## src/rtl/synapse_drive.sv

```systemverilog
// synapse_drive: weighted spike sum folded into a leaky, saturating 8-bit current trace.
// Latency: spike sampled at edge t -> current_out/current_valid after edge t+1 (two edges incl. sampling edge).
// Backpressure: cfg_ready drops during a weight clear sweep; spike path is never stalled.
// Optional feature macro: SYN_INHIB_EN (cfg_data[7] = inhibitory flag, cfg_data[6:0] = magnitude).
module synapse_drive #(
  parameter int N_IN        = 8,
  parameter int DECAY_SHIFT = 2
) (
  input  logic            clk,
  input  logic            rst,
  input  logic [N_IN-1:0] spike_in,
  input  logic            spike_valid,
  input  logic            cfg_valid,
  output logic            cfg_ready,
  input  logic [3:0]      cfg_addr,
  input  logic [7:0]      cfg_data,
  input  logic            cfg_clear,
  output logic [7:0]      current_out,
  output logic            current_valid
);

  // Sum width: worst case N_IN * 255 fits without overflow.
  localparam int SW = 8 + $clog2(N_IN);

  localparam logic [0:0] ST_RUN   = 1'b0;
  localparam logic [0:0] ST_CLEAR = 1'b1;

  localparam logic [4:0] N_IN_L   = 5'(N_IN);
  localparam logic [3:0] LAST_IDX = 4'(N_IN - 1);

  logic [0:0]    state;
  logic [3:0]    idx;
  logic [7:0]    w [N_IN];
  logic          wr_en;
  logic [7:0]    trace;
  logic [7:0]    trace_nxt;
  logic [7:0]    leak;
  logic [7:0]    kept;
  logic          s1_valid;

  // A clear request in the same cycle takes priority, so ready is withdrawn combinationally.
  assign cfg_ready = (state == ST_RUN) & ~cfg_clear;
  // Out-of-range addresses still complete the handshake but never touch a weight.
  assign wr_en     = cfg_valid & cfg_ready & ({1'b0, cfg_addr} < N_IN_L);

  // Clear sweep FSM: one weight zeroed per cycle, N_IN cycles, not restartable mid-sweep.
  always_ff @(posedge clk or posedge rst) begin
    if (rst) begin
      state <= ST_RUN;
      idx   <= '0;
    end else begin
      case (state)
        ST_RUN: begin
          if (cfg_clear) begin
            state <= ST_CLEAR;
            idx   <= '0;
          end
        end
        default: begin
          if (idx == LAST_IDX) state <= ST_RUN;
          idx <= idx + 4'd1;
        end
      endcase
    end
  end

  // Weight store: clear sweep and config writes are mutually exclusive (ready is low in CLEAR).
  always_ff @(posedge clk or posedge rst) begin
    if (rst) begin
      for (int i = 0; i < N_IN; i++) w[i] <= '0;
    end else begin
      for (int i = 0; i < N_IN; i++) begin
        if ((state == ST_CLEAR) && (idx == 4'(i))) begin
          w[i] <= '0;
        end else if (wr_en && (cfg_addr == 4'(i))) begin
          w[i] <= cfg_data;
        end
      end
    end
  end

  // Leak term; trace - leak never underflows since leak <= trace.
  assign leak = trace >> DECAY_SHIFT;
  assign kept = trace - leak;

`ifdef SYN_INHIB_EN
  logic [SW-1:0]        exc_c, inh_c;
  logic [SW-1:0]        s1_exc, s1_inh;
  logic signed [SW+1:0] snxt;

  // Stage 1 combinational: split active weights into excitatory and inhibitory magnitudes.
  always_comb begin
    exc_c = '0;
    inh_c = '0;
    for (int i = 0; i < N_IN; i++) begin
      if (spike_in[i]) begin
        if (w[i][7]) inh_c = inh_c + SW'(w[i][6:0]);
        else         exc_c = exc_c + SW'(w[i][6:0]);
      end
    end
  end

  // Stage 1 register: an unsampled cycle contributes nothing.
  always_ff @(posedge clk or posedge rst) begin
    if (rst) begin
      s1_exc   <= '0;
      s1_inh   <= '0;
      s1_valid <= 1'b0;
    end else begin
      s1_exc   <= spike_valid ? exc_c : '0;
      s1_inh   <= spike_valid ? inh_c : '0;
      s1_valid <= spike_valid;
    end
  end

  // Signed intermediate two bits wider than the sums so neither end can wrap.
  assign snxt = $signed((SW+2)'(kept)) + $signed((SW+2)'(s1_exc)) - $signed((SW+2)'(s1_inh));

  // Clamp the next trace into 0..255.
  always_comb begin
    trace_nxt = snxt[7:0];
    if (snxt[SW+1])        trace_nxt = 8'd0;
    else if (|snxt[SW:8])  trace_nxt = 8'hFF;
  end
`else
  logic [SW-1:0] sum_c;
  logic [SW-1:0] s1_sum;
  logic [SW:0]   nxt;

  // Stage 1 combinational: sum of weights of the active inputs.
  always_comb begin
    sum_c = '0;
    for (int i = 0; i < N_IN; i++) begin
      if (spike_in[i]) sum_c = sum_c + SW'(w[i]);
    end
  end

  // Stage 1 register: an unsampled cycle contributes nothing.
  always_ff @(posedge clk or posedge rst) begin
    if (rst) begin
      s1_sum   <= '0;
      s1_valid <= 1'b0;
    end else begin
      s1_sum   <= spike_valid ? sum_c : '0;
      s1_valid <= spike_valid;
    end
  end

  assign nxt = (SW+1)'(kept) + (SW+1)'(s1_sum);

  // Saturate the next trace at 255.
  always_comb begin
    trace_nxt = nxt[7:0];
    if (|nxt[SW:8]) trace_nxt = 8'hFF;
  end
`endif

  // Stage 2: trace leaks every cycle, even without a new sample.
  always_ff @(posedge clk or posedge rst) begin
    if (rst) begin
      trace         <= '0;
      current_valid <= 1'b0;
    end else begin
      trace         <= trace_nxt;
      current_valid <= s1_valid;
    end
  end

  assign current_out = trace;

endmodule
```

## config.mk

```make
export PLATFORM = ihp-sg13g2
export DESIGN_NAME = synapse_drive
export DESIGN_NICKNAME = d
export VERILOG_FILES = /design/src/rtl/synapse_drive.sv
export SDC_FILE = /design/constraint.sdc
export NUM_CORES = 1
export LEC_CHECK = 0
export ABC_AREA = 1
export BUFFER_PORTS_ARGS = -buffer_cell sg13g2_buf_2
export CAP_MARGIN = 20
export CORE_ASPECT_RATIO = 0.75
export CORE_MARGIN = 20
export CORE_UTILIZATION = 45
export CTS_CLUSTER_DIAMETER = 100
export DETAILED_ROUTE_END_ITERATION = 12
export GPL_TIMING_DRIVEN = 0
export SLEW_MARGIN = 30
export SYNTH_ARGS = -nofsm -noshare
export SYNTH_HDL_FRONTEND = slang
export SYNTH_SLANG_ARGS = --single-unit
```

## constraint.sdc

```tcl
create_clock -name clk -period 5.2 [get_ports clk]
set_clock_uncertainty 0.1 [all_clocks]
set_input_delay 1.04 -clock clk [delete_from_list [all_inputs] [get_ports clk]]
set_output_delay 1.04 -clock clk [all_outputs]
set_load 0.02 [all_outputs]
```

# Word level (Yosys, flattened, before mapping)
# Index checks and enable logic that the tools add are counted.
# totals
wordCells	103
out_inout_bits	10
register_bits	90
# op_classes
n_bitwise	5
n_reduce_logical	28
n_eq_ne	14
n_lt_le_gt_ge	1
n_addsub	10
mux	31
# ops
op	n
two-way mux 8 bit	18
two-way mux 11 bit	8
adder 11 x 8 -> 11 bit	7
equality test 4 x 3 -> 1 bit (second input constant)	8
nonzero test 2 bit	9
equality test 4 x 2 -> 1 bit (second input constant)	4
logical AND 1 bit	16
adder 8 x 11 -> 12 bit	1
equality test 4 x 1 -> 1 bit (second input constant)	2
zero test 4 bit	2
two-way mux 4 bit	2
subtractor 8 x 6 -> 8 bit	1
adder 4 x 1 -> 4 bit (second input constant)	1
less-than comparator 4 bit (second input constant)	1
OR reduction 4 bit	1
AND 1 bit	3
two-way mux 1 bit	3
inverter 1 bit	2

# Longest topological paths before layout
# Gate-level depths: netlist (run 1).
# depth
depth_word	16
ltp_mapped	50
mapped_depth_nobuf	49

# Worst setup path before layout (run 1)
# Ideal clock, no wire load.
# synth_timing
path_kind	input -> register
start	input port spike_in[0]
end	register s1_sum[9]
setup_ns	0.119
arrival_ns	3.981
setup_slack_ns	1.000
stages	43
n_path_buf	1
cell_sequence	buf_16 > nand3_1 > o21ai_1 > nand2_2 > nand2_2 > nand2_2 > nand3_1 > nand3_1 > nand2_2 > nand2_2 > nand2_2 > inv_1 > nand2_2 > nand3_1 > nand2_2 > nand2_2 > nand2_1 > nand2_2 > [... 7 more ...] > nand2_2 > nand2_1 > nand2_1 > nand2_1 > nand2_1 > nand3_1 > nand3_1 > nand2_1 > nand2_1 > nand2b_2 > nand3_1 > nand3_1 > a21oi_2 > a21oi_2 > o21ai_1 > nand3_1 > nand2_1 > nor2_1
# synth_between
elab_chain_len	16
# synth_lines
element	line_no	text
start: declaration	11	input logic [N_IN-1:0] spike_in,
two-way mux 8 bit *	134	if (spike_in[i]) sum_c = sum_c + SW'(w[i]);
adder 11 x 8 -> 11 bit	134	
two-way mux 11 bit *	134	
adder 11 x 8 -> 11 bit	134	
two-way mux 11 bit *	134	
adder 11 x 8 -> 11 bit	134	
two-way mux 11 bit *	134	
adder 11 x 8 -> 11 bit	134	
two-way mux 11 bit *	134	
adder 11 x 8 -> 11 bit	134	
two-way mux 11 bit *	134	
adder 11 x 8 -> 11 bit	134	
two-way mux 11 bit *	134	
adder 11 x 8 -> 11 bit	134	
two-way mux 11 bit *	134	
two-way mux 11 bit *	144	s1_sum <= spike_valid ? sum_c : '0;
end signal: assignment	144	
end: declaration	127	logic [SW-1:0] s1_sum;
# Mark *: on every way between the ends. The rest lies on a longest branch, timed or not.
# A chain may end at the register's enable or synchronous reset.

# Worst setup path after layout (run 1)
# layout_timing
start	input port spike_in[0]
end	register s1_sum[8]
# Same word-level chain as after synthesis.

==> results of run 1 <==
-- cell type report --
type / instances / area share (%)
clock buffers: 17 / 5.030
inverters: 138 / 5.116
repair buffers: 61 / 3.301
clock inverters: 6 / 0.2192
multi-input cells: 910 / 54.54
flip-flops and latches: 90 / 29.60
plain buffers: 23 / 2.192
-- placed cells by master, fill, tap and decap left out --
cell,netlist,layout
nand2b_2,2,2
dfrbpq_1,90,90
buf_1,5,39
xnor2_1,42,42
a21o_1,2,2
a22oi_1,1,1
xor2_1,8,8
nor2b_2,4,4
nor3_1,13,13
nand3_1,221,221
buf_2,2,29
nor2_1,37,37
and3_1,2,2
nand2_1,320,320
o21ai_1,90,90
nor2_2,1,1
buf_8,1,2
a21oi_1,42,41
nand2_2,75,75
a221oi_1,1,1
buf_4,12,12
and2_1,5,5
inv_1,132,138
inv_2,6,6
nor2b_1,20,20
a21oi_2,8,9
dlygate4sd1_1,1,1
dlygate4sd2_1,1,1
nand3b_1,3,3
buf_16,1,17
nand2b_1,13,13
-- per-stage QoR --
stage | instances | TNS (ps) | worst slack, ps | hold slack, ps
after global placement | 1188 | 0 | 548.1 | 85.96
after floorplan | 1161 | 0 | 999.6 | 83.58
after global routing | 1245 | -2.534 | -2.534 | 99.82
final | 1245 | 0 | 436.0 | 95.77
after CTS | 1243 | 0 | 498.9 | 98.26
after detailed placement | 1220 | 0 | 176.7 | 89.90
-- timing repair --
| item | in CTS | in global routing |
|---|---|---|
| resized for setup | 0 | 1 |
| setup buffers | 0 | 2 |
| setup endpoints to repair | 0 | 2 |
-- worst min-delay path by stage --
stage,from,endpoint,cells past startpoint
3_5_place_dp,s1_valid$_DFF_PP0_,current_valid$_DFF_PP0_,0
3_3_place_gp,s1_valid$_DFF_PP0_,current_valid$_DFF_PP0_,0
2_1_floorplan,s1_valid$_DFF_PP0_,current_valid$_DFF_PP0_,0
6_report,s1_valid$_DFF_PP0_,current_valid$_DFF_PP0_,0
5_1_grt,s1_valid$_DFF_PP0_,current_valid$_DFF_PP0_,0
4_1_cts,s1_valid$_DFF_PP0_,current_valid$_DFF_PP0_,0
-- cells by family after synthesis --
| kind of cell | synth area share, % |
|---|---|
| AOI/OAI and AO/OA | 10.02 |
| xor gates and xnor gates | 5.330 |
| buffers and inverters | 7.995 |
| DFF | 32.38 |
| and+or+nand+nor | 44.28 |
-- flip-flops by register name (all words and copies together), names as in the netlist --
| signal | count |
|---|---|
| current_valid | 1 |
| current_out | 8 |
| s1_valid | 1 |
| s1_sum | 11 |
| w | 64 |
| state | 1 |
| idx | 4 |
-- routing by layer --
metal / GRT usage, % / vias to the layer above / wire, um
Metal1: - / 3992 / -
Metal2: 17.33 / 3117 / 12530
Metal3: 15.55 / 103 / 14240
Metal4: 0.02869 / 3 / 493
Metal5: 0 / - / 40
-- power breakdown --
group / switching (uW) / internal (uW)
registers: 53.9 / 1100
logic: 527 / 345
clock network: 226 / 464
total: 807 / 1910
==> impl_metrics.prom, run 1 <==
# TYPE chip_impl_metric gauge
chip_impl_info{name="most_instantiated_library_cell_after_synthesis",value="nand2_1"} 1
chip_impl_metric{name="cts_num_sinks",unit=""} 90
chip_impl_metric{name="rows",unit=""} 39
chip_impl_metric{name="worstPathRequired",unit="ps"} 5290
chip_impl_metric{name="clk_pin_slew_worst_paths",unit="ps"} 30
chip_impl_metric{name="yosysWarningCount",unit=""} 1
chip_impl_metric{name="multi_input_area",unit="um^2"} 8125
chip_impl_info{name="crit_family",value="simple AND/OR/NAND/NOR gates"} 1
chip_impl_metric{name="pwr_density_cell",unit="nW/um^2"} 182.2
chip_impl_metric{name="timing.max_slew.rel_slack",unit="%"} 82.17
chip_impl_info{name="run_status",value="finished with violations"} 1
chip_impl_metric{name="die_y",unit="um"} 190.7
chip_impl_info{name="start_kind",value="primary input"} 1
chip_impl_metric{name="antenna-diode-count",unit=""} 0
chip_impl_metric{name="die_width",unit="um"} 240.9
chip_impl_metric{name="fp.dieArea",unit="um^2"} 45920
chip_impl_metric{name="postLayoutCellArea",unit="um^2"} 14900
chip_impl_metric{name="numPortBuffers",unit=""} 27
chip_impl_info{name="synth.top_cells.by_area",value="dfrbpq_1, nand2_1, nand3_1"} 1
chip_impl_metric{name="hold_viol",unit=""} 0
chip_impl_metric{name="grt_first_pass_wirelength",unit="um"} 44580
chip_impl_info{name="critical-path-slowest-cell",value="o21ai_1"} 1
chip_impl_metric{name="layout.filler_cells",unit=""} 1800
chip_impl_info{name="synth.largest_area_cell",value="dfrbpq_1"} 1
chip_impl_metric{name="syn-mean-instance-area",unit="um^2"} 11.73
chip_impl_metric{name="placedInstanceArea",unit="um^2"} 14090
chip_impl_metric{name="place.gp.congestion",unit=""} 0.4899
chip_impl_metric{name="worst-path-stages",unit=""} 45
chip_impl_metric{name="cts_made_buffers",unit=""} 17
chip_impl_metric{name="antenna_found_initial",unit=""} 0
chip_impl_info{name="min_path_type",value="flip-flop to flip-flop"} 1
chip_impl_metric{name="detailroute.via_count",unit=""} 7215
chip_impl_metric{name="route.detailed.wl_per_inst",unit="um"} 21.93
chip_impl_metric{name="cp_data_arrival_time",unit="ps"} 4850
chip_impl_info{name="critical_path.startpoint",value="spike_in[0]"} 1
chip_impl_metric{name="layout_min_cycle_time",unit="ps"} 4764
chip_impl_metric{name="finalMaxSlewViolations",unit=""} 0
chip_impl_metric{name="first_global_vias",unit=""} 7266
chip_impl_info{name="rr_endpoint",value="s1_sum[8]$_DFF_PP0_"} 1
chip_impl_metric{name="post_synth_num_cell_types",unit=""} 31
chip_impl_metric{name="worst-r2r-setup-slack",unit="ps"} 1240
chip_impl_metric{name="placeableCoreArea",unit="um^2"} 29580
chip_impl_metric{name="synthToLayoutAreaGrowth",unit="%"} 9.394
chip_impl_metric{name="track_usage",unit="%"} 8.197
chip_impl_metric{name="finalCoreUtilization",unit="%"} 50.36
chip_impl_metric{name="report.power.total",unit="uW"} 2714
chip_impl_info{name="endpoint_kind",value="flip-flop"} 1
chip_impl_metric{name="syn-instance-count",unit=""} 1161
chip_impl_info{name="worstSetupEndpoint",value="s1_sum[8]$_DFF_PP0_"} 1
chip_impl_metric{name="route.final.wire_length",unit="um"} 27300
chip_impl_metric{name="fanout_violations",unit=""} 1
chip_impl_metric{name="synth_top_area_share",unit="%"} 32.38
chip_impl_metric{name="r2r_cells",unit=""} 44
chip_impl_metric{name="drt_drc_violations_left",unit=""} 0
chip_impl_metric{name="final_net_count",unit=""} 1266
chip_impl_metric{name="worstPathMaxFanout",unit=""} 8
chip_impl_metric{name="initial_utilization",unit="%"} 46.04
chip_impl_metric{name="total_setup_violations_reported_at_the_end_of_the_flow",unit=""} 0
chip_impl_metric{name="dp_hpwl",unit="um"} 22850
chip_impl_metric{name="max_capacitance_violation_count",unit=""} 0
chip_impl_info{name="tritoncts_clock_tree",value="done"} 1
chip_impl_metric{name="first_pass_iters",unit=""} 7
chip_impl_metric{name="synthesis_stage_register_bit_count",unit=""} 90
chip_impl_metric{name="grt-ovfl-total",unit=""} 0
chip_impl_metric{name="io_pins",unit=""} 35
chip_impl_metric{name="tap_cells",unit=""} 0
chip_impl_metric{name="syn-num-nets",unit=""} 1186
chip_impl_metric{name="sequential_fraction_of_the_synthesis_area",unit="%"} 32.38
chip_impl_info{name="failed_checks",value="fanout limit"} 1
chip_impl_metric{name="max-vdd-ir-drop",unit="uV"} 6109
chip_impl_info{name="timing_worst_setup_path_type",value="primary input to flip-flop"} 1
chip_impl_metric{name="cts_hold_buf",unit=""} 0
chip_impl_metric{name="via_per_inst",unit=""} 5.795
chip_impl_metric{name="fraction_of_final_layout_cells_with_drive_strength_greater_than_1",unit="%"} 12.61
chip_impl_metric{name="worst_slew_pin_slew",unit="ps"} 447.2
chip_impl_metric{name="syn_area",unit="um^2"} 13620
chip_impl_metric{name="final.period_utilization",unit="%"} 91.62
chip_impl_metric{name="path_buf_inv",unit=""} 8
chip_impl_metric{name="ctsLongestPathBuffers",unit=""} 2
chip_impl_metric{name="grt_start_max_net_pins",unit=""} 17
chip_impl_metric{name="number_of_nets_still_failing_antenna_checks_after_routing",unit=""} 0
chip_impl_info{name="synth_top_cells_by_count",value="nand2_1, nand3_1, inv_1, dfrbpq_1, o21ai_1"} 1
chip_impl_metric{name="drt-initial-drc-count",unit=""} 271
chip_impl_metric{name="register_area",unit="um^2"} 4409
chip_impl_metric{name="htree_levels",unit=""} 4
chip_impl_info{name="clockRootBuffer",value="buf_8"} 1
chip_impl_metric{name="longest_individual_stage_delay_on_the_worst_path",unit="ps"} 190
chip_impl_info{name="r2r-start",value="w[57]$_DFFE_PP0P_"} 1
chip_impl_info{name="ys.flop_type",value="dfrbpq_1"} 1
chip_impl_metric{name="max_clock_freq",unit="MHz"} 209.9
chip_impl_metric{name="insertion_delay",unit="ps"} 300
chip_impl_info{name="critical_path.most_common_cell",value="nand2_1"} 1
chip_impl_metric{name="power.leakage",unit="uW"} 0.9865
Power figures use the tool's default switching activity.
==> run 2, diff against run 1 <==
--- a/config.mk
+++ b/config.mk
@@ -14,6 +14,7 @@
 export CTS_CLUSTER_DIAMETER = 100
 export DETAILED_ROUTE_END_ITERATION = 12
 export GPL_TIMING_DRIVEN = 0
+export PLACE_DENSITY = 0.64
 export SLEW_MARGIN = 30
 export SYNTH_ARGS = -nofsm -noshare
 export SYNTH_HDL_FRONTEND = slang
==> impl_metrics.prom, run 2 (synthesis results as in run 1) <==
# TYPE chip_impl_metric gauge
chip_impl_info{name="run_status",value="finished with violations"} 1
chip_impl_info{name="failed_checks",value="fanout limit"} 1
chip_impl_metric{name="die_y",unit="um"} 190.7
chip_impl_metric{name="detailroute.via_count",unit=""} 7233
chip_impl_metric{name="fin_setup_tns",unit="ps"} 0
chip_impl_metric{name="power.leakage",unit="uW"} 0.9883
chip_impl_metric{name="ctsLongestPathBuffers",unit=""} 2
chip_impl_metric{name="cts_made_buffers",unit=""} 17
chip_impl_metric{name="layout_min_cycle_time",unit="ps"} 4694
chip_impl_metric{name="finalMaxSlewViolations",unit=""} 0
chip_impl_metric{name="total_setup_violations_reported_at_the_end_of_the_flow",unit=""} 0
chip_impl_info{name="rsz0062_at_grt",value="no"} 1
chip_impl_metric{name="worstPathMaxFanout",unit=""} 8
chip_impl_metric{name="worst_slew_pin_slew",unit="ps"} 444.3
chip_impl_metric{name="route.detailed.wl_per_inst",unit="um"} 21.99
chip_impl_metric{name="final.period_utilization",unit="%"} 90.27
chip_impl_metric{name="cts_num_sinks",unit=""} 90
chip_impl_metric{name="grt_start_max_net_pins",unit=""} 17
chip_impl_metric{name="antenna_found_initial",unit=""} 0
chip_impl_metric{name="insertion_delay",unit="ps"} 300
chip_impl_metric{name="numPortBuffers",unit=""} 27
chip_impl_metric{name="io_pins",unit=""} 35
chip_impl_metric{name="layout.filler_cells",unit=""} 1799
chip_impl_metric{name="dp_hpwl",unit="um"} 22880
chip_impl_metric{name="rows",unit=""} 39
chip_impl_metric{name="grt_first_pass_wirelength",unit="um"} 44420
chip_impl_info{name="tritoncts_clock_tree",value="done"} 1
chip_impl_metric{name="final_net_count",unit=""} 1264
chip_impl_metric{name="path_buf_inv",unit=""} 4
chip_impl_metric{name="first_global_vias",unit=""} 7304
chip_impl_info{name="clockRootBuffer",value="buf_8"} 1
chip_impl_metric{name="timing.max_slew.rel_slack",unit="%"} 82.28
chip_impl_metric{name="multi_input_area",unit="um^2"} 8119
chip_impl_metric{name="register_area",unit="um^2"} 4409
chip_impl_metric{name="longest_individual_stage_delay_on_the_worst_path",unit="ps"} 210
chip_impl_info{name="start_kind",value="primary input"} 1
chip_impl_info{name="max_flop_register",value="w"} 1
chip_impl_metric{name="initial_utilization",unit="%"} 46.04
chip_impl_metric{name="number_of_flip_flops_in_the_largest_register",unit=""} 64
chip_impl_info{name="mostFrequentLayoutCell",value="nand2_1"} 1
chip_impl_metric{name="clk_pin_slew_worst_paths",unit="ps"} 30
chip_impl_metric{name="max-vdd-ir-drop",unit="uV"} 9810
chip_impl_metric{name="hold_viol",unit=""} 0
chip_impl_metric{name="route.final.wire_length",unit="um"} 27330
chip_impl_metric{name="htree_levels",unit=""} 4
chip_impl_metric{name="holdWs",unit="ps"} 95.42
chip_impl_metric{name="pwr_density_cell",unit="nW/um^2"} 182.1
chip_impl_metric{name="tap_cells",unit=""} 0
chip_impl_metric{name="grt-ovfl-total",unit=""} 0
chip_impl_metric{name="antenna-diode-count",unit=""} 0
chip_impl_metric{name="place.gp.congestion",unit=""} 0.4824
chip_impl_metric{name="r2r_cells",unit=""} 39
chip_impl_metric{name="die_width",unit="um"} 240.9
chip_impl_metric{name="first_pass_iters",unit=""} 4
chip_impl_metric{name="number_of_nets_still_failing_antenna_checks_after_routing",unit=""} 0
chip_impl_info{name="timing_worst_setup_path_type",value="primary input to flip-flop"} 1
chip_impl_info{name="crit_family",value="simple AND/OR/NAND/NOR gates"} 1
chip_impl_metric{name="worst_hold_path_cells",unit=""} 0
chip_impl_metric{name="synthToLayoutAreaGrowth",unit="%"} 9.261
chip_impl_metric{name="worst-path-stages",unit=""} 41
chip_impl_info{name="endpoint_kind",value="flip-flop"} 1
chip_impl_metric{name="fraction_of_final_layout_cells_with_drive_strength_greater_than_1",unit="%"} 12.63
chip_impl_metric{name="track_usage",unit="%"} 8.179
chip_impl_metric{name="max_capacitance_violation_count",unit=""} 0
chip_impl_metric{name="max_clock_freq",unit="MHz"} 213.0
chip_impl_metric{name="fanout_violations",unit=""} 1
chip_impl_metric{name="fp.dieArea",unit="um^2"} 45920
chip_impl_info{name="layout.cells.most_common_list",value="nand2_1, nand3_1, inv_1"} 1
chip_impl_metric{name="drt_drc_violations_left",unit=""} 0
chip_impl_metric{name="worstPathRequired",unit="ps"} 5270
chip_impl_metric{name="drt-initial-drc-count",unit=""} 252
chip_impl_info{name="critical-path-slowest-cell",value="o21ai_1"} 1
chip_impl_metric{name="cp_data_arrival_time",unit="ps"} 4770
chip_impl_info{name="min_path_type",value="flip-flop to flip-flop"} 1
chip_impl_metric{name="placeableCoreArea",unit="um^2"} 29580
chip_impl_metric{name="via_per_inst",unit=""} 5.819
==> run 2: cell types whose count changed in the layout (fill, tap and decap cells not counted), sizes merged <==
| cell | delta |
|---|---|
| buf | -2 |
==> run 2: where the power goes <==
part,switching (uW),internal (uW)
sequential,53.9,1100
clock,225,464
combinational,524,345
total,802,1910
==> run 2: what timing repair did <==
action | CTS | global route
hold buffers | 0 | 0
resized for setup | 0 | 1
setup buffers | 0 | 1
endpoints found under the setup margin | 0 | 2
==> run 2: worst reg2reg max path, delay by kind of cell, from the launching register on <==
kind	cells	stage delay, ps
AOI/OAI and AO/OA	5	710
xor gates and xnor gates	2	240
buffers and inverters	2	150
DFF	1	200
and+or+nand+nor	30	2440
==> run 2: area by class of cell <==
cell class	instances	area share (%)
buffer	23	2.195
clock buffer	17	5.037
clock inverter	6	0.2195
inverter	138	5.122
multi-input combinational	910	54.57
sequential	90	29.63
timing repair buffer	59	3.220
==> run 2: final timing paths <==
path / start / end / slack, ps
worst min-delay path: s1_valid$_DFF_PP0_ / current_valid$_DFF_PP0_ / 100
worst min register to register: s1_valid$_DFF_PP0_ / current_valid$_DFF_PP0_ / 100
min in group asynchronous: rst / s1_sum[3]$_DFF_PP0_ / 1130
worst max register to register: w[48]$_DFFE_PP0P_ / s1_sum[10]$_DFF_PP0_ / 1220
worst max-delay path: spike_in[0] / s1_sum[10]$_DFF_PP0_ / 510
max in group asynchronous: rst / w[44]$_DFFE_PP0P_ / 3260
==> run 2: per-layer routing <==
metal	part of all wire [%]	up-vias	routed length [um]	global-route usage [%]
Metal1	-	3987	-	-
Metal4	1.9	2	530	0.02869
Metal2	46	3126	12470	16.97
Metal3	52	118	14290	15.76
Metal5	0.13	-	36	0
==> run 2: metrics by stage <==
stage / util [%] / std cells / power [uW] / cell area (um^2) / setup WS [ps]
after detailed placement: 47.63 / 1219 / 2021 / 14090 / 197.8
after global routing: 50.30 / 1243 / 2864 / 14880 / 74.01
after floorplan: - / 1161 / 1837 / 13620 / 999.6
after CTS: 50.27 / 1242 / 2720 / 14870 / 499.4
after global placement: 46.87 / 1188 / 2001 / 13860 / 571.9
final: 50.30 / 1243 / 2710 / 14880 / 505.7
==> run 3, diff against run 2 <==
--- a/config.mk
+++ b/config.mk
@@ -8,7 +8,7 @@
 export ABC_AREA = 1
 export BUFFER_PORTS_ARGS = -buffer_cell sg13g2_buf_2
 export CAP_MARGIN = 20
-export CORE_ASPECT_RATIO = 0.75
+export CORE_ASPECT_RATIO = 1.75
 export CORE_MARGIN = 20
 export CORE_UTILIZATION = 45
 export CTS_CLUSTER_DIAMETER = 100
==> impl_metrics.prom, run 3 (synthesis results as in run 1) <==
# TYPE chip_impl_metric gauge
chip_impl_metric{name="drt_drc_violations_left",unit=""} 0
chip_impl_metric{name="die_y",unit="um"} 270.1
chip_impl_metric{name="postLayoutCellArea",unit="um^2"} 14910
chip_impl_metric{name="total_setup_violations_reported_at_the_end_of_the_flow",unit=""} 0
chip_impl_metric{name="first_global_vias",unit=""} 6971
chip_impl_info{name="mostFrequentLayoutCell",value="nand2_1"} 1
chip_impl_metric{name="timing.max_slew.rel_slack",unit="%"} 81.88
chip_impl_metric{name="placeableCoreArea",unit="um^2"} 29720
chip_impl_metric{name="placedInstanceArea",unit="um^2"} 14090
chip_impl_metric{name="ctsLongestPathBuffers",unit=""} 2
chip_impl_metric{name="via_per_inst",unit=""} 5.907
chip_impl_metric{name="r2r_cells",unit=""} 40
chip_impl_metric{name="track_usage",unit="%"} 7.880
chip_impl_metric{name="drt-initial-drc-count",unit=""} 377
chip_impl_metric{name="antenna_found_initial",unit=""} 0
chip_impl_metric{name="dp_hpwl",unit="um"} 21920
chip_impl_info{name="tritoncts_clock_tree",value="done"} 1
chip_impl_metric{name="pwr_density_cell",unit="nW/um^2"} 181.3
chip_impl_metric{name="htree_levels",unit=""} 4
chip_impl_metric{name="fanout_violations",unit=""} 1
chip_impl_metric{name="number_of_nets_still_failing_antenna_checks_after_routing",unit=""} 0
chip_impl_metric{name="cts_made_buffers",unit=""} 17
chip_impl_metric{name="worstPathRequired",unit="ps"} 5270
chip_impl_metric{name="hold_viol",unit=""} 0
chip_impl_metric{name="worst_slew_pin_slew",unit="ps"} 454.3
chip_impl_metric{name="antenna-diode-count",unit=""} 0
chip_impl_info{name="layout.cells.most_common_list",value="nand2_1, nand3_1, inv_1"} 1
chip_impl_info{name="r2r-start",value="w[48]$_DFFE_PP0P_"} 1
chip_impl_metric{name="worst-r2r-setup-slack",unit="ps"} 1220
chip_impl_info{name="min_path_type",value="flip-flop to flip-flop"} 1
chip_impl_metric{name="number_of_flip_flops_in_the_largest_register",unit=""} 64
chip_impl_metric{name="max-vdd-ir-drop",unit="uV"} 6967
chip_impl_metric{name="final_net_count",unit=""} 1268
chip_impl_metric{name="numPortBuffers",unit=""} 27
chip_impl_info{name="rr_endpoint",value="s1_sum[8]$_DFF_PP0_"} 1
chip_impl_metric{name="grt-ovfl-total",unit=""} 0
chip_impl_metric{name="route.final.wire_length",unit="um"} 26440
chip_impl_metric{name="cts_resized",unit=""} 0
chip_impl_info{name="run_status",value="finished with violations"} 1
chip_impl_info{name="timing.hold.worst.start",value="s1_valid$_DFF_PP0_"} 1
chip_impl_info{name="max_flop_register",value="w"} 1
chip_impl_metric{name="worst_hold_path_cells",unit=""} 0
chip_impl_info{name="start_kind",value="primary input"} 1
chip_impl_info{name="hold-path-endpoint",value="current_valid$_DFF_PP0_"} 1
chip_impl_metric{name="grt_first_pass_wirelength",unit="um"} 42290
chip_impl_metric{name="fp.dieArea",unit="um^2"} 46320
chip_impl_metric{name="place.gp.congestion",unit=""} 0.4805
chip_impl_info{name="failed_checks",value="fanout limit"} 1
chip_impl_info{name="clockRootBuffer",value="buf_8"} 1
chip_impl_metric{name="io_pins",unit=""} 35
chip_impl_metric{name="tap_cells",unit=""} 0
chip_impl_info{name="timing_worst_setup_path_type",value="primary input to flip-flop"} 1
chip_impl_metric{name="metal2Wirelength",unit="um"} 16810
chip_impl_metric{name="detailroute.via_count",unit=""} 7366
chip_impl_metric{name="max_clock_freq",unit="MHz"} 208.0
chip_impl_metric{name="insertion_delay",unit="ps"} 300
chip_impl_metric{name="power.leakage",unit="uW"} 0.9788
chip_impl_metric{name="worstPathMaxFanout",unit=""} 8
chip_impl_metric{name="cts_num_sinks",unit=""} 90
chip_impl_metric{name="rows",unit=""} 60
chip_impl_metric{name="clk_pin_slew_worst_paths",unit="ps"} 30
chip_impl_metric{name="cp_data_arrival_time",unit="ps"} 4880
chip_impl_info{name="critical-path-slowest-cell",value="buf_1"} 1
chip_impl_metric{name="max_capacitance_violation_count",unit=""} 0
chip_impl_metric{name="layout_min_cycle_time",unit="ps"} 4809
chip_impl_metric{name="grt_start_max_net_pins",unit=""} 17
chip_impl_metric{name="fraction_of_final_layout_cells_with_drive_strength_greater_than_1",unit="%"} 12.51
chip_impl_metric{name="first_pass_iters",unit=""} 5
chip_impl_info{name="endpoint_kind",value="flip-flop"} 1
chip_impl_metric{name="metal4WireLength",unit="um"} 721
chip_impl_metric{name="route.detailed.wl_per_inst",unit="um"} 21.20
chip_impl_metric{name="longest_individual_stage_delay_on_the_worst_path",unit="ps"} 190
chip_impl_metric{name="synthToLayoutAreaGrowth",unit="%"} 9.460
chip_impl_metric{name="die_width",unit="um"} 171.5
chip_impl_metric{name="initial_utilization",unit="%"} 45.82
chip_impl_metric{name="wl_metal3",unit="um"} 8914
chip_impl_metric{name="finalMaxSlewViolations",unit=""} 0
chip_impl_metric{name="final.period_utilization",unit="%"} 92.47
chip_impl_metric{name="report.power.total",unit="uW"} 2702
==> run 3: report_power, final <==
part	switching [uW]	internal, uW
clock network	229	464
logic	513	346
registers	52.0	1100
==> run 3: cell type report <==
type	count	area, um^2
Clock buffer	17	749.3
Fill cell	1891	14810
Buffer	23	326.6
Sequential cell	90	4409
Multi-Input combinational cell	910	8119
Inverter	138	762.0
Clock inverter	6	32.66
Timing Repair Buffer	63	506.2
==> run 3: what timing repair did <==
| item | in CTS | in global routing |
|---|---|---|
| endpoints found under the setup margin | 0 | 2 |
| hold buffers | 0 | 0 |
| setup buffers | 0 | 4 |
| hold endpoints to repair | 0 | 0 |
==> run 3: worst max path at each step <==
stage	cells after the start	startpoint	slack, ps	endpoint
2_1_floorplan	43	spike_in[0]	1000	s1_sum[9]$_DFF_PP0_
3_3_place_gp	40	spike_in[0]	520	s1_sum[10]$_DFF_PP0_
3_5_place_dp	41	spike_in[0]	150	s1_sum[9]$_DFF_PP0_
4_1_cts	43	spike_in[0]	470	s1_sum[9]$_DFF_PP0_
5_1_grt	42	spike_in[0]	-5	s1_sum[8]$_DFF_PP0_
6_report	41	spike_in[0]	390	s1_sum[8]$_DFF_PP0_
==> run 3: per-layer routing <==
| metal | vias to the layer above | global-route usage [%] | share of wire [%] |
|---|---|---|---|
| Metal5 | - | 0 | 0 |
| Metal4 | 0 | 0.06772 | 2.7 |
| Metal3 | 140 | 9.770 | 34 |
| Metal2 | 3229 | 23.10 | 64 |
| Metal1 | 3997 | - | - |
==> run 3: per-stage QoR <==
step	instances	hold WS [ps]	utilization, %	setup WS (ps)	TNS, ps
floorplan	1161	83.58	-	999.6	0
global placement	1188	86.04	46.64	521.9	0
detailed placement	1220	87.71	47.42	154.9	0
CTS	1243	92.23	50.05	474.2	0
global route	1247	94.22	50.15	-5.107	-5.107
finish	1247	91.03	50.15	391.4	0
==> run 3: worst max-delay path: cells and delay by family <==
family / cells / cell delay (ps)
AO/OA/AOI/OAI: 7 / 830
AND/OR/NAND/NOR: 26 / 2100
buffers and inverters: 8 / 880
